File: src/rtl/bw_mult_pkg.sv
// Sizing helpers shared by the pipelined Baugh-Wooley multiplier and its
// reduction layer.
package bw_mult_pkg;

    localparam int MAX_PROD_W = 128;

    function automatic int num_red_stages(input int m, input int lps);
        return (m - 1 + lps - 1) / lps;
    endfunction

    function automatic int latency(input int m, input int lps);
        return num_red_stages(m, lps) + 2;
    endfunction

    // The two constant ones that turn the complemented sign terms into a
    // proper two's-complement product: 2^m + 2^(2m-1).
    function automatic logic [MAX_PROD_W-1:0] bw_correction(input int m);
        logic [MAX_PROD_W-1:0] c;
        c = '0;
        c[m] = 1'b1;
        c[2*m-1] = 1'b1;
        return c;
    endfunction

endpackage

File: src/rtl/bw_reduction_layer.sv
// One carry-save layer: folds partial-product row ROW into the running
// sum/carry pair and retires the lowest sum bit as a finished product bit.
module bw_reduction_layer
    import bw_mult_pkg::*;
#(
    parameter int M   = 8,
    parameter int ROW = 1
) (
    input  logic [M-1:0] pp,
    input  logic [M-1:0] sum_in,
    input  logic [M-1:0] carry_in,
    input  logic         is_signed,
    output logic [M-1:0] sum_out,
    output logic [M-1:0] carry_out,
    output logic         prod_bit
);

    // Last row complements everything except its sign bit; other rows only
    // complement their top bit.
    localparam logic [M-1:0] FLIP = (ROW == M - 1) ? {1'b0, {(M-1){1'b1}}}
                                                   : {1'b1, {(M-1){1'b0}}};

    logic [M-1:0] row;
    logic [M-1:0] sum_hi;

    // sum_in[j] sits one column below carry_in[j]; shifting aligns them.
    assign row       = pp ^ (is_signed ? FLIP : '0);
    assign sum_hi    = {1'b0, sum_in[M-1:1]};
    assign sum_out   = sum_hi ^ carry_in ^ row;
    assign carry_out = (sum_hi & carry_in) | (sum_hi & row) | (carry_in & row);
    assign prod_bit  = sum_in[0];

endmodule

File: src/rtl/bw_pipelined_multiplier.sv
// Pipelined M x M Baugh-Wooley multiplier with runtime signed/unsigned mode
// and valid/ready flow control; one product per cycle when not stalled.
module bw_pipelined_multiplier
    import bw_mult_pkg::*;
#(
    parameter int M                = 8,
    parameter int LAYERS_PER_STAGE = 2
) (
    input  logic           clk,
    input  logic           rst_n,
    input  logic           in_valid,
    output logic           in_ready,
    input  logic [M-1:0]   a,
    input  logic [M-1:0]   b,
    input  logic           is_signed,
    output logic           out_valid,
    input  logic           out_ready,
    output logic [2*M-1:0] out_product
);

    localparam int LPS = LAYERS_PER_STAGE;
    localparam int NR  = num_red_stages(M, LPS);
    localparam logic [2*M-1:0] CORR = (2*M)'(bw_correction(M));

    logic           stall;
    logic           vld_reg   [0:NR];
    logic           sgn_reg   [0:NR];
    logic [M-1:0]   pp_reg    [0:NR][0:M-1];
    logic [M-1:0]   sum_reg   [1:NR];
    logic [M-1:0]   carry_reg [1:NR];
    logic [M-2:0]   ret_reg   [1:NR];
    logic [M-1:0]   lay_sum   [1:M-1];
    logic [M-1:0]   lay_carry [1:M-1];
    logic [M-2:0]   lay_ret   [1:M-1];
    logic [M-1:0]   row0;
    logic [2*M-1:0] merged;

    assign stall    = out_valid & ~out_ready;
    assign in_ready = ~stall;
    assign row0     = pp_reg[0][0] ^ {sgn_reg[0], {(M-1){1'b0}}};

    genvar gi;

    // Stage 0: raw partial products and the operand mode.
    always_ff @(posedge clk) begin
        if (!rst_n) begin
            vld_reg[0] <= 1'b0;
        end else if (!stall) begin
            vld_reg[0] <= in_valid & in_ready;
        end
    end

    always_ff @(posedge clk) begin
        if (!stall) begin
            sgn_reg[0] <= is_signed;
        end
    end

    for (gi = 0; gi < M; gi++) begin : g_pp
        always_ff @(posedge clk) begin
            if (!stall) begin
                pp_reg[0][gi] <= a & {M{b[gi]}};
            end
        end
    end

    // Layer gi consumes row gi+1; the first layer of each stage reads the
    // previous stage's registers, the others chain combinationally.
    for (gi = 0; gi < M - 1; gi++) begin : g_layer
        localparam int STG = gi / LPS + 1;
        logic [M-1:0] s_in;
        logic [M-1:0] c_in;
        logic [M-2:0] r_in;
        logic         bit_out;

        if (gi == 0) begin : g_src_pp
            assign s_in = row0;
            assign c_in = '0;
            assign r_in = '0;
        end else if ((gi % LPS) == 0) begin : g_src_reg
            assign s_in = sum_reg[STG-1];
            assign c_in = carry_reg[STG-1];
            assign r_in = ret_reg[STG-1];
        end else begin : g_src_chain
            assign s_in = lay_sum[gi];
            assign c_in = lay_carry[gi];
            assign r_in = lay_ret[gi];
        end

        bw_reduction_layer #(.M(M), .ROW(gi + 1)) u_layer (
            .pp        (pp_reg[STG-1][gi+1]),
            .sum_in    (s_in),
            .carry_in  (c_in),
            .is_signed (sgn_reg[STG-1]),
            .sum_out   (lay_sum[gi+1]),
            .carry_out (lay_carry[gi+1]),
            .prod_bit  (bit_out)
        );

        assign lay_ret[gi+1] = r_in | ((M-1)'(bit_out) << gi);
    end

    // Reduction stages; the last one may hold fewer than LPS layers.
    for (gi = 1; gi <= NR; gi++) begin : g_stage
        localparam int BND = (gi * LPS < M - 1) ? gi * LPS : M - 1;

        always_ff @(posedge clk) begin
            if (!rst_n) begin
                vld_reg[gi] <= 1'b0;
            end else if (!stall) begin
                vld_reg[gi] <= vld_reg[gi-1];
            end
        end

        always_ff @(posedge clk) begin
            if (!stall) begin
                sgn_reg[gi]   <= sgn_reg[gi-1];
                pp_reg[gi]    <= pp_reg[gi-1];
                sum_reg[gi]   <= lay_sum[BND];
                carry_reg[gi] <= lay_carry[BND];
                ret_reg[gi]   <= lay_ret[BND];
            end
        end
    end

    // Carry-propagate merge; the retired low bits sit under the sum/carry pair.
    assign merged = ((2*M)'(sum_reg[NR]) << (M - 1))
                  + ((2*M)'(carry_reg[NR]) << M)
                  + (2*M)'(ret_reg[NR])
                  + (sgn_reg[NR] ? CORR : '0);

    always_ff @(posedge clk) begin
        if (!rst_n) begin
            out_valid   <= 1'b0;
            out_product <= '0;
        end else if (!stall) begin
            out_valid <= vld_reg[NR];
            if (vld_reg[NR]) begin
                out_product <= merged;
            end
        end
    end

endmodule

File: config.mk
export PLATFORM = ihp-sg13g2
export DESIGN_NAME = bw_pipelined_multiplier
export DESIGN_NICKNAME = d
export VERILOG_FILES = /design/src/rtl/bw_mult_pkg.sv /design/src/rtl/bw_reduction_layer.sv /design/src/rtl/bw_pipelined_multiplier.sv
export SDC_FILE = /design/constraint.sdc
export NUM_CORES = 1
export LEC_CHECK = 0
export ABC_AREA = 1
export BUFFER_PORTS_ARGS = -buffer_cell sg13g2_buf_2
export CORE_MARGIN = 25
export CORE_UTILIZATION = 30
export DETAILED_ROUTE_END_ITERATION = 6
export GPL_TIMING_DRIVEN = 0
export SLEW_MARGIN = 30
export SYNTH_ARGS = -nofsm -noshare
export SYNTH_HDL_FRONTEND = slang
export SYNTH_SLANG_ARGS = --single-unit
File: constraint.sdc
create_clock -name clk -period 2.8 [get_ports clk]
set_input_delay 0.56 -clock clk [delete_from_list [all_inputs] [get_ports clk]]
set_output_delay 0.56 -clock clk [all_outputs]
set_load 0.02 [all_outputs]
# Yosys cells after proc, flatten, opt, wreduce, memory -nomap -nowiden
# Memory sizes are Yosys's and may differ from the RTL's.
# Index checks and enable logic that the tools add are counted.
[op_classes] add_sub_neg=3 muxes=14 bitwise_logic=75 reduce_logical=1
[op_table] op="bitwise AND 8 bit" n=14
[op_table] op="XOR 8 bit" n=14
[op_table] op="bitwise AND 7 x 8 -> 8 bit" n=13
[op_table] op="bitwise OR 8 bit" n=12
[op_table] op="XOR 7 x 8 -> 8 bit" n=7
[op_table] op="two-way mux 8 bit" n=3
[op_table] op="adder 15 x 16 -> 16 bit" n=1
[op_table] op="adder 16 bit" n=1
[op_table] op="adder 16 x 7 -> 16 bit" n=1
[op_table] op="two-way mux 16 bit" n=1
[op_table] op="two-way mux 1 bit" n=9
[op_table] op="two-way mux 7 bit" n=1
[op_table] op="bitwise OR 7 x 3 -> 7 bit" n=1
[op_table] op="bitwise OR 7 x 4 -> 7 bit" n=1
[op_table] op="bitwise OR 7 x 5 -> 7 bit" n=1
[op_table] op="bitwise OR 7 x 6 -> 7 bit" n=1
[op_table] op="bitwise OR 7 bit" n=1
[op_table] op="bitwise OR 1 bit" n=5
[op_table] op="bitwise AND 1 bit" n=2
[op_table] op="inverter 1 bit" n=2
[op_table] op="bitwise OR 1 x 2 -> 2 bit" n=1
[op_table] op="AND reduction 2 bit" n=1
[word_totals] regBits=17 ramBits=422 inputBits=21 output_inout_bits=18 word_cells=101 n_memories=6
[memory_table] name="pp_reg" words=5 word_bits=64 read_ports=4 rd_ports_with_merged_regs=0 wr=5 line_no="bw_pipelined_multiplier.sv:28" text="logic [M-1:0] pp_reg [0:NR][0:M-1];"
[memory_table] name="carry_reg" words=4 word_bits=8 read_ports=4 rd_ports_with_merged_regs=0 wr=4 line_no="bw_pipelined_multiplier.sv:30" text="logic [M-1:0] carry_reg [1:NR];"
[memory_table] name="sum_reg" words=4 word_bits=8 read_ports=4 rd_ports_with_merged_regs=0 wr=4 line_no="bw_pipelined_multiplier.sv:29" text="logic [M-1:0] sum_reg [1:NR];"
[memory_table] name="ret_reg" words=4 word_bits=7 read_ports=4 rd_ports_with_merged_regs=0 wr=4 line_no="bw_pipelined_multiplier.sv:31" text="logic [M-2:0] ret_reg [1:NR];"
[memory_table] name="sgn_reg" words=5 word_bits=1 read_ports=5 rd_ports_with_merged_regs=0 wr=5 line_no="bw_pipelined_multiplier.sv:27" text="logic sgn_reg [0:NR];"
[memory_table] name="vld_reg" words=5 word_bits=1 read_ports=5 rd_ports_with_merged_regs=0 wr=5 line_no="bw_pipelined_multiplier.sv:26" text="logic vld_reg [0:NR];"

# Depth between registers and ports, before layout
# Gate-level depths: netlist (run 1).
# An unclocked memory read counts as a cell.
[depth] word_depth=9 depth_mapped=19 ltp_nobuf=19

# Hierarchy
# Synthesis (run 1) repeated with hierarchy kept, for this count alone.
[unflattened] hier_cells=1314 hier_area_um2=22097.6
[by_module_without_submodules] mod="bw_pipelined_multiplier" instances=1 cells_each=856 area_per_inst_um2=18031.5 seq_area_each_um2=12051.2
[by_module_without_submodules] mod="bw_reduction_layer (g_layer[0].u_layer ...)" instances=6 cells_each=60 area_per_inst_um2=528.0 seq_area_each_um2=0.0
[by_module_without_submodules] mod="bw_reduction_layer (g_layer[6].u_layer)" instances=1 cells_each=98 area_per_inst_um2=898.1 seq_area_each_um2=0.0

# Worst setup path after synthesis (run 1)
# OpenSTA, ideal clock, no wires.
[synth_path] kind="in2out" start="in out_ready" end="out in_ready" arrival_time_ns=1.072 required_time_ns=2.240 path_slack_ns=1.168 cell_stages=5 n_path_buf=3 path_cell_list="nor2b_1 -> buf_2 -> inv_1 -> buf_1 -> buf_1"
[synth_via] elab_chain_len=3
[synth_lines] item="from (decl)" line_no="bw_pipelined_multiplier.sv:17" text="input logic out_ready,"
[synth_lines] item="inverter 1 bit" line_no="bw_pipelined_multiplier.sv:38" text="assign stall = out_valid & ~out_ready;"
[synth_lines] item="bitwise AND 1 bit" line_no="bw_pipelined_multiplier.sv:38"
[synth_lines] item="inverter 1 bit" line_no="bw_pipelined_multiplier.sv:39" text="assign in_ready = ~stall;"
[synth_lines] item="to (decl)" line_no="bw_pipelined_multiplier.sv:12" text="output logic in_ready,"
# No other way between the ends.

# Final worst setup path (run 1)
# Ends and elaborated chain as after synthesis.

==> results of run 1 <==
==> power by group <==
part	internal, mW	switching [mW]	total, mW
sequential	5.18	0.194	5.37
clock	1.94	1.00	2.95
combinational	0.458	0.571	1.03
total	7.58	1.77	9.35
==> layout by cell type, fill, tap and decap left out, drive strengths merged, types with 10 or more instances in the layout <==
| master | instances |
|---|---|
| o21ai | 166 |
| nor2b | 10 |
| xnor2 | 43 |
| nor2 | 90 |
| xor2 | 28 |
| inv | 167 |
| dfrbpq | 242 |
| nand2 | 134 |
| a21oi | 86 |
| nand2b | 25 |
| nand3 | 78 |
| a22oi | 28 |
| mux2 | 32 |
| tiehi | 242 |
| buf | 184 |
==> layout make-up <==
class                   count  share of cell area [%]
plain buffers              69                    2.07
clock buffers              42                    7.03
inverters                 167                    3.75
multi-input cells         727                    28.8
flip-flops and latches    242                    48.8
tie cells                 242                    7.23
repair buffers             73                    2.34
==> layer usage <==
layer / global-route usage, % / part of all wire (%) / vias up
Metal1: - / - / 4562
Metal2: 12.2 / 50 / 3664
Metal3: 9.23 / 48 / 115
Metal4: 0 / 2.1 / 0
Metal5: 0 / 0 / -
==> logic make-up after synthesis <==
logic type | after synthesis
xor+xnor | 71
compound gates | 281
other cells | 1
simple gates | 343
flops | 242
buf+inv | 236
mux | 32
==> worst min-delay path by stage <==
stage / startpoint / endpoint / slack [ns] / depth (start not counted)
after floorplan: ret_reg[0][28] / out_product[0] / 0.27 / 2
after global placement: ret_reg[0][15] / ret_reg[0][15] / 0.28 / 2
after detailed placement: pp_reg[0][82] / pp_reg[0][82] / 0.28 / 2
after CTS: pp_reg[0][82] / pp_reg[0][82] / 0.29 / 2
after global routing: pp_reg[0][92] / pp_reg[0][92] / 0.31 / 2
final: pp_reg[0][82] / pp_reg[0][82] / 0.29 / 2
==> worst max-delay path, stage by stage <==
cell     delay (ns)
buf_2          0.05
nor2b_1        0.03
buf_2          0.09
buf_1          0.19
inv_1          0.09
buf_1          0.12
buf_1          0.26
buf_1          0.20
buf_2          0.15
==> synth_stat cells <==
library cell	count
dfrbpq_1	242
o21ai_1	166
inv_1	165
nand2_1	118
nor2_1	89
a21oi_1	85
nand3_1	78
buf_1	68
xnor2_1	43
mux2_1	32
a22oi_1	28
xor2_1	28
nand2b_1	25
nand2_2	16
nor2b_1	7
nor2b_2	3
nor3_1	3
inv_2	2
a21o_1	1
a21oi_2	1
and2_1	1
and3_1	1
buf_2	1
nor2_2	1
or2_1	1
tiehi	1
==> summary.md, run 1 <==
| Metric | Value |
|---|---|
| Area leader, netlist | dfrbpq_1 |
| Seq. cell area | 11900 um2 |
| Compound-Gate Fraction of Synth Area | 12.9% |
| Residual DRC | 0 |
| Final setup TNS | 0 ns |
| Starting density of the core | a little under a third |
| Vias per cell | about 5.3 |
| Crit path time final | 2.30 ns |
| Die area | about 96000 um2 |
| Synthesized area | about 20000 um2 |
| R2r worst-path depth | 10 |
| Fin util | between 30% and 40% |
| Setup CP Type | in -> out |
| Clock Skews | between 0.007 and 0.008 ns |
| Multi-input gate area | 7000 um2 |
| # setup viols final | 0 |
| Max reg flops | ~140 |
| Drt first pass iters | 4 |
| Non-filler cells, final | 1562 |
| Pleak | around 2800 nW |
| Setup Buffers After CTS | 0 |
| FF-to-FF setup slack | between 0.9 and 1 ns |
| CP required | approximately 2.2 ns |
| Num CTS Buffers | 40 |
| Min Hold Slack | 0.287 ns |
| Mapped Cells | around 1200 |
| Num ports | 39 |
| Final hold viol count | 0 |
| Clock Pin Slew Worst Setup and Hold Paths | 0.02 ns |
| Avg Synthesized Cell Area | 16.8 um2 |
| Metal3 WL | approximately 19000 um |
| Min setup slack post-route | between 0.5 and 0.6 ns |
| Gr ovfl total | 0 |
| Final worst path period share | 82.1% |
| Flops & latches, synth | 242 |
| Max frequency | about 430 MHz |
| Vias in the first global route | between 8000 and 9000 |
| Xor and xnor area share after synthesis | just over 5% |
| CP Capture Point | in_ready |
| Placed insts | around 1500 |
| Htree depth | 3 |
| VDD IR-drop max | 10100 uV |
| Fill count | ~4200 |
| Routed wl Metal4 | 825 um |
| CTS tree | done |
| CTS max path bufs | 3 |
| Crit path launch | out_ready |
| Area grow syn2layout | 19.9% |
| # hold bufs at CTS | 0 |
| Clock sink count | between 200 and 250 |
| Worst-Margin Slew | 0.356 ns |
| Count of pins over their slew limit | 0 |
| Buffers on Ports | 21 |
| Placement Cell Area | roughly 23000 um2 |
| Die Width | roughly 310 um |
| Final HPWL DP | around 30000 um |
| Critical Path End Type | output port |
| Pins over their fanout limit | 0 |
| Largest net degree at the start of global routing | 9 |
| Synth top area cells | dfrbpq_1, o21ai_1, inv_1 |
| DIE HEIGHT | 310 um |
| Critical path launch point type | primary input |
| Total Routing Usage GR | under 10% |
| Sequential area share after synthesis | 58.5% |
| Tot Pwr | between 9 and 10 mW |
| Unrepaired setup endpoints after global routing | no |
| 1st-iter DRT viols | 270 |
| Post-CTS sizing | 0 |
| Root Driver | buf_8 |
| Slew HR | between 80% and 90% |
| Power Dens Cells | between 300 and 400 nW/um2 |
| Via count | 8341 |
| Crit Path Max Fanout | 8 |
| N_diodes | 0 |
| Core Area | between 60000 and 70000 um2 |
| Synth cell types | 26 |
| FF-to-FF Start | out_valid |
| Routed wire length | 38800 um |
| Clock Latency Late Sink | 0.29 ns |
| Max_cap viols | 0 |
| Reg2reg end | pp_reg[0][47] |
| Nets@finish | roughly 1600 |
| Top cell type's share of synthesized area | 58.5% |
| YS warnings | 8 |
| Tap cell count | 0 |
| Site row count | just under 70 |
| Layout cell share with drive strength beyond 1 | under 10% |
| Main combinational cell family by area after synthesis | simple AND/OR/NAND/NOR gates |
| WP data arrival | between 1.5 and 2 ns |
| Hold Path Class | reg -> reg |
| Status | finished, final reports clean |
| Design Area, Final | ~24000 um2 |
| Metal2 wire length | 19300 um |
| Gpl congestion | between 0.4 and 0.5 |
| DR WL/cell | 24.9 um |
| Post-synthesis mux area share | around 2.9% |
| Pre-CTS setup slack | roughly 0.47 ns |
| Simple-gate share of the synthesized area | 13.7% |
| ANT nets after route | 0 |
| Initial antenna violation count | 0 |
| Global-route wire length before repair | between 50000 and 60000 um |
No activity file was read; power rests on OpenSTA's default activity.
==> run 2, diff against run 1 <==
==> constraint.sdc (replaced) <==
create_clock -name clk -period 2.1 [get_ports clk]
set_input_delay 0.42 -clock clk [delete_from_list [all_inputs] [get_ports clk]]
set_output_delay 0.42 -clock clk [all_outputs]
set_load 0.02 [all_outputs]
==> run 2 against run 1 <==
  * Non-clock buffer count unchanged
  * Flip-flop and latch count unchanged
  * Worst setup slack got worse by 0.26 ns
  * Highest routed layer unchanged
  * Count of clock-buffer cells in the layout unchanged
  * Register-to-register slack got worse by 0.62 ns
  * Via count increased by 0.35%
  * Wire length increased by 0.23%
  * Largest power group unchanged
  * Clock skew about the same
==> summary.md, run 2 (synthesis gave the netlist of run 1 again) <==
| Metric | Value |
|---|---|
| VDD IR-drop max | roughly 13000 uV |
| Metal2 wire length | 19500 um |
| Routed wire length | approximately 39000 um |
| # hold bufs at CTS | 0 |
| Largest net degree at the start of global routing | 9 |
| Most frequent cells in the layout | dfrbpq_1, tiehi, o21ai_1 |
| ANT nets after route | 0 |
| Pleak | ~2800 nW |
| Setup Buffers After CTS | 0 |
| Routed wl Metal4 | 662 um |
| Max frequency | roughly 540 MHz |
| Gpl congestion | ~0.48 |
| Initial antenna violation count | 0 |
| Total Routing Usage GR | approximately 5.3% |
| Drt first pass iters | 6 |
| Core Area | ~67000 um2 |
| Die Width | around 310 um |
| Hold Path Class | reg -> reg |
| Tot Pwr | 12.5 mW |
| Critical Path End Type | output port |
| Gr ovfl total | 0 |
| WP data arrival | 1.44 ns |
| Htree depth | 3 |
| CTS tree | done |
| Vias per cell | approximately 5.4 |
| Layout cell share with drive strength beyond 1 | between 5 and 6% |
| CP required | roughly 1.7 ns |
| Clock Skews | 0.00751 ns |
| DR WL/cell | approximately 25 um |
| Final hold viol count | 0 |
| Num ports | 39 |
| 1st-iter DRT viols | approximately 300 |
| Area grow syn2layout | 19.9% |
| Site row count | 68 |
| Clock Latency Late Sink | 0.29 ns |
| Max_cap viols | 0 |
| Setup CP Type | reg -> out |
| DIE HEIGHT | 310 um |
| Via count | 8370 |
| Fill count | approximately 4200 |
| Vias in the first global route | 8750 |
| Critical path launch point type | flip-flop |
| Nets@finish | about 1600 |
| Slowest cell delay on critical path | ~0.18 ns |
| # setup viols final | 0 |
| Slowest CP cell | dfrbpq_1 |
| Pins over their fanout limit | 0 |
| Worst-Margin Slew | 0.365 ns |
| Crit path time final | 1.86 ns |
| Crit Path Max Fanout | 8 |
| Cell repeated most along the worst path | buf_2 |
| Count of pins over their slew limit | 0 |
| Final worst path period share | about 89% |
| Status | finished, final reports clean |
| Clock Pin Slew Worst Setup and Hold Paths | around 0.03 ns |
| Residual DRC | 0 |
| FF-to-FF setup slack | 0.36 ns |
| Slew HR | 85.5% |
| Clock sink count | 242 |
| Num CTS Buffers | 40 |
| Power Dens Cells | 513 nW/um2 |
| Max reg flops | roughly 140 |
| Metal3 WL | 18800 um |
| Cells along the critical path | nor2b_1 -> buf_2 -> buf_2 -> inv_1 -> buf_1 -> buf_2 -> buf_1 -> buf_2 |
| CTS max path bufs | 3 |
| Starting density of the core | 30.4% |
| Die area | between 90000 and 100000 um2 |
| Unrepaired setup endpoints after global routing | no |
| Global-route wire length before repair | roughly 60000 um |
| N_diodes | 0 |
| Root Driver | buf_8 |
| Tap cell count | 0 |
| Buffers on Ports | 21 |
| Final HPWL DP | about 30000 um |
| Final setup TNS | 0 ns |
[run 2: cell types whose count changed in the layout (fill, tap and decap cells not counted)]
cell | before | now
buf_1 | 120 | 118
buf_2 | 22 | 24
[run 2: power by group]
part	internal, mW	switching (mW)
clock	2.59	1.34
combinational	0.610	0.762
sequential	6.90	0.258
total	10.1	2.36
[run 2: worst paths after layout]
path / startpoint / end / depth (start not counted)
min: pp_reg[0][82] / pp_reg[0][82] / 2
max reg2reg: out_valid / pp_reg[0][47] / 10
max: out_valid / in_ready / 8
min reg2reg: pp_reg[0][82] / pp_reg[0][82] / 2
[run 2: through the flow]
stage,utilization (%),std cells,instance area [um2],worst slack (ns),hold slack (ns)
after global placement,33.3,1468,22200,0.178,0.279
after global routing,36.5,1562,24300,0.0401,0.286
after detailed placement,33.9,1520,22600,0.0154,0.282
final,36.5,1562,24300,0.235,0.287
after CTS,36.5,1562,24300,0.0767,0.284
after floorplan,-,1447,22000,0.748,0.266
[run 2: area by class of cell]
class                   instances  area (um2)  share of cell area, %
multi-input cells             727        7000                   28.8
inverters                     167         913                   3.75
clock buffers                  42        1710                   7.03
plain buffers                  69         503                   2.07
flip-flops and latches        242       11900                   48.8
tie cells                     242        1760                   7.22
repair buffers                 73         572                   2.35
[run 2: metal layers]
layer | track usage [%] | up-vias | share of wire [%]
Metal5 | 0 | - | 0
Metal4 | 0 | 0 | 1.7
Metal2 | 12.2 | 3705 | 50
Metal3 | 9.23 | 106 | 48
Metal1 | - | 4559 | -
[run 2: worst max-delay path: cells and delay by family (launching register included)]
| kind | cells | cell delay (ns) |
|---|---|---|
| simple gates | 1 | 0.10 |
| flops | 1 | 0.18 |
| buf+inv | 7 | 0.87 |
[run 2: repair_timing]
item | CTS | global route
gates resized for setup | 1 | 1
setup endpoints to repair | 1 | 1
gates cloned | 0 | 0
==> run 3, diff against run 2 <==
==> constraint.sdc (replaced) <==
create_clock -name clk -period 1.6 [get_ports clk]
set_input_delay 0.32 -clock clk [delete_from_list [all_inputs] [get_ports clk]]
set_output_delay 0.32 -clock clk [all_outputs]
set_load 0.02 [all_outputs]
==> run 3 against run 2 <==
  * Wire length is 0.27% higher
  * Final area increased by 0.35%
  * Clock power is 31% higher
  * Count of clock-buffer cells in the layout stayed put
  * Critical path type unchanged
==> summary.md, run 3 (synthesis gave the netlist of run 1 again) <==
| Metric | Value |
|---|---|
| Status | finished, final reports clean |
| N_diodes | 0 |
| Vias in the first global route | 8752 |
| Num ports | 39 |
| Clock Pin Slew Worst Setup and Hold Paths | about 0.02 ns |
| Die area | slightly below 100000 um2 |
| Setup CP Type | reg -> out |
| Clock Latency Late Sink | just under 0.3 ns |
| Drt first pass iters | 4 |
| Critical path launch point type | flip-flop |
| Count of pins over their slew limit | 0 |
| ANT nets after route | 0 |
| Pleak | ~2800 nW |
| Metal3 WL | around 19000 um |
| Core Area | about 67000 um2 |
| Design Area, Final | 24400 um2 |
| FF-to-FF setup slack | approximately 0.15 ns |
| R2r worst-path depth | 10 |
| Residual DRC | 0 |
| # setup viols final | 0 |
| Buffers on Ports | 21 |
| Worst-Margin Slew | ~0.35 ns |
| Hold EP | vld_reg[0] |
| Tap cell count | 0 |
| Final worst path period share | between 90 and 100% |
| Fill count | between 4000 and 5000 |
| Root Driver | buf_8 |
| Tot Pwr | between 15 and 20 mW |
| Die Width | 310 um |
| Max frequency | around 670 MHz |
| Clock Skews | between 0.005 and 0.006 ns |
| Pre-CTS setup slack | -0.385 ns |
| Placement Cell Area | approximately 23000 um2 |
| Largest net degree at the start of global routing | 9 |
| Most frequent cells in the layout | dfrbpq_1, tiehi, o21ai_1 |
| Initial antenna violation count | 0 |
| Via count | ~8400 |
| Final hold viol count | 0 |
| Critical Path End Type | output port |
| Crit path time final | 1.48 ns |
| Htree depth | 3 |
| 1st-iter DRT viols | ~290 |
| CP required | 1.28 ns |
| Routed wire length | 39000 um |
| Hold Path Class | in -> reg |
| Nets@finish | between 1500 and 2000 |
| VDD IR-drop max | roughly 18000 uV |
| Total Routing Usage GR | 5.30% |
| Gr ovfl total | 0 |
| CTS tree | done |
| DR WL/cell | 25.0 um |
| Starting density of the core | a little under a third |
| Reg2reg end | pp_reg[0][48] |
| Min setup slack post-route | approximately 0.12 ns |
| Gpl congestion | slightly below 0.5 |
| DIE HEIGHT | around 310 um |
| Max reg flops | 139 |
| Clock sink count | 242 |
| FF-to-FF Start | out_valid |
| Layout cell share with drive strength beyond 1 | under 10% |
| Power Dens Cells | 670 nW/um2 |
| Min Hold Slack | 0.212 ns |
| Routed wl Metal4 | about 650 um |
| Num CTS Buffers | 40 |
| Unrepaired setup endpoints after global routing | no |
| Max_cap viols | 0 |
| Vias per cell | 5.36 |
| WP data arrival | ~1.2 ns |
| CTS max path bufs | 3 |
| Crit Path Max Fanout | 8 |
| Worst hold start | in_valid |
| Pins over their fanout limit | 0 |
| Site row count | around 70 |
| Slew HR | 85.9% |
| Final HPWL DP | 30300 um |
| Area grow syn2layout | 20.3% |
| Global-route wire length before repair | approximately 60000 um |
| Metal2 wire length | approximately 20000 um |
| Worst hold path depth | 3 |
[run 3: metrics by stage]
| step | instances | TNS (ns) | utilization, % |
|---|---|---|---|
| after CTS | 1562 | 0 | 36.6 |
| after floorplan | 1447 | 0 | - |
| final | 1563 | 0 | 36.6 |
| after detailed placement | 1520 | -40.92 | 33.9 |
| after global placement | 1468 | -0.181 | 33.3 |
| after global routing | 1563 | 0 | 36.6 |
[run 3: timing repair]
item	CTS	global route
endpoints found under the hold margin	0	0
resized for setup	15	8
hold buffers	0	0
setup buffers	0	1
setup endpoints to repair	153	72
[run 3: cell type report]
type / count / area [um2] / area share (%)
buffer: 69 / 521 / 2.13
clock buffer: 42 / 1710 / 7.01
inverter: 167 / 914 / 3.75
multi-input combinational: 727 / 7010 / 28.7
sequential: 242 / 11900 / 48.6
tie: 242 / 1760 / 7.20
timing repair buffer: 74 / 633 / 2.60
[run 3: metal layers]
layer / GRT usage, % / up-vias
Metal1: - / 4561
Metal2: 12.2 / 3718
Metal3: 9.25 / 103
Metal4: 0 / 2
Metal5: 0 / -
[run 3: where the power goes]
part,switching (mW),internal (mW)
sequential,0.339,9.06
combinational,1.00,0.802
clock,1.75,3.40
total,3.09,13.3
[run 3: worst max path at each step]
stage,end,cells after the start,start
CTS,in_ready,8,out_valid
global placement,in_ready,7,out_ready
detailed placement,pp_reg[0][48],11,out_ready
global route,carry_reg[0][11],8,out_valid
floorplan,out_product[15],15,sum_reg[0][34]
finish,in_ready,8,out_valid
[run 3: worst max-delay path, cell delays in order, from the launching register on]
cell	delay, ns
dfrbpq_1	0.18
nor2b_2	0.10
buf_2	0.09
buf_8	0.09
inv_2	0.04
buf_8	0.08
buf_8	0.09
buf_2	0.10
buf_4	0.10
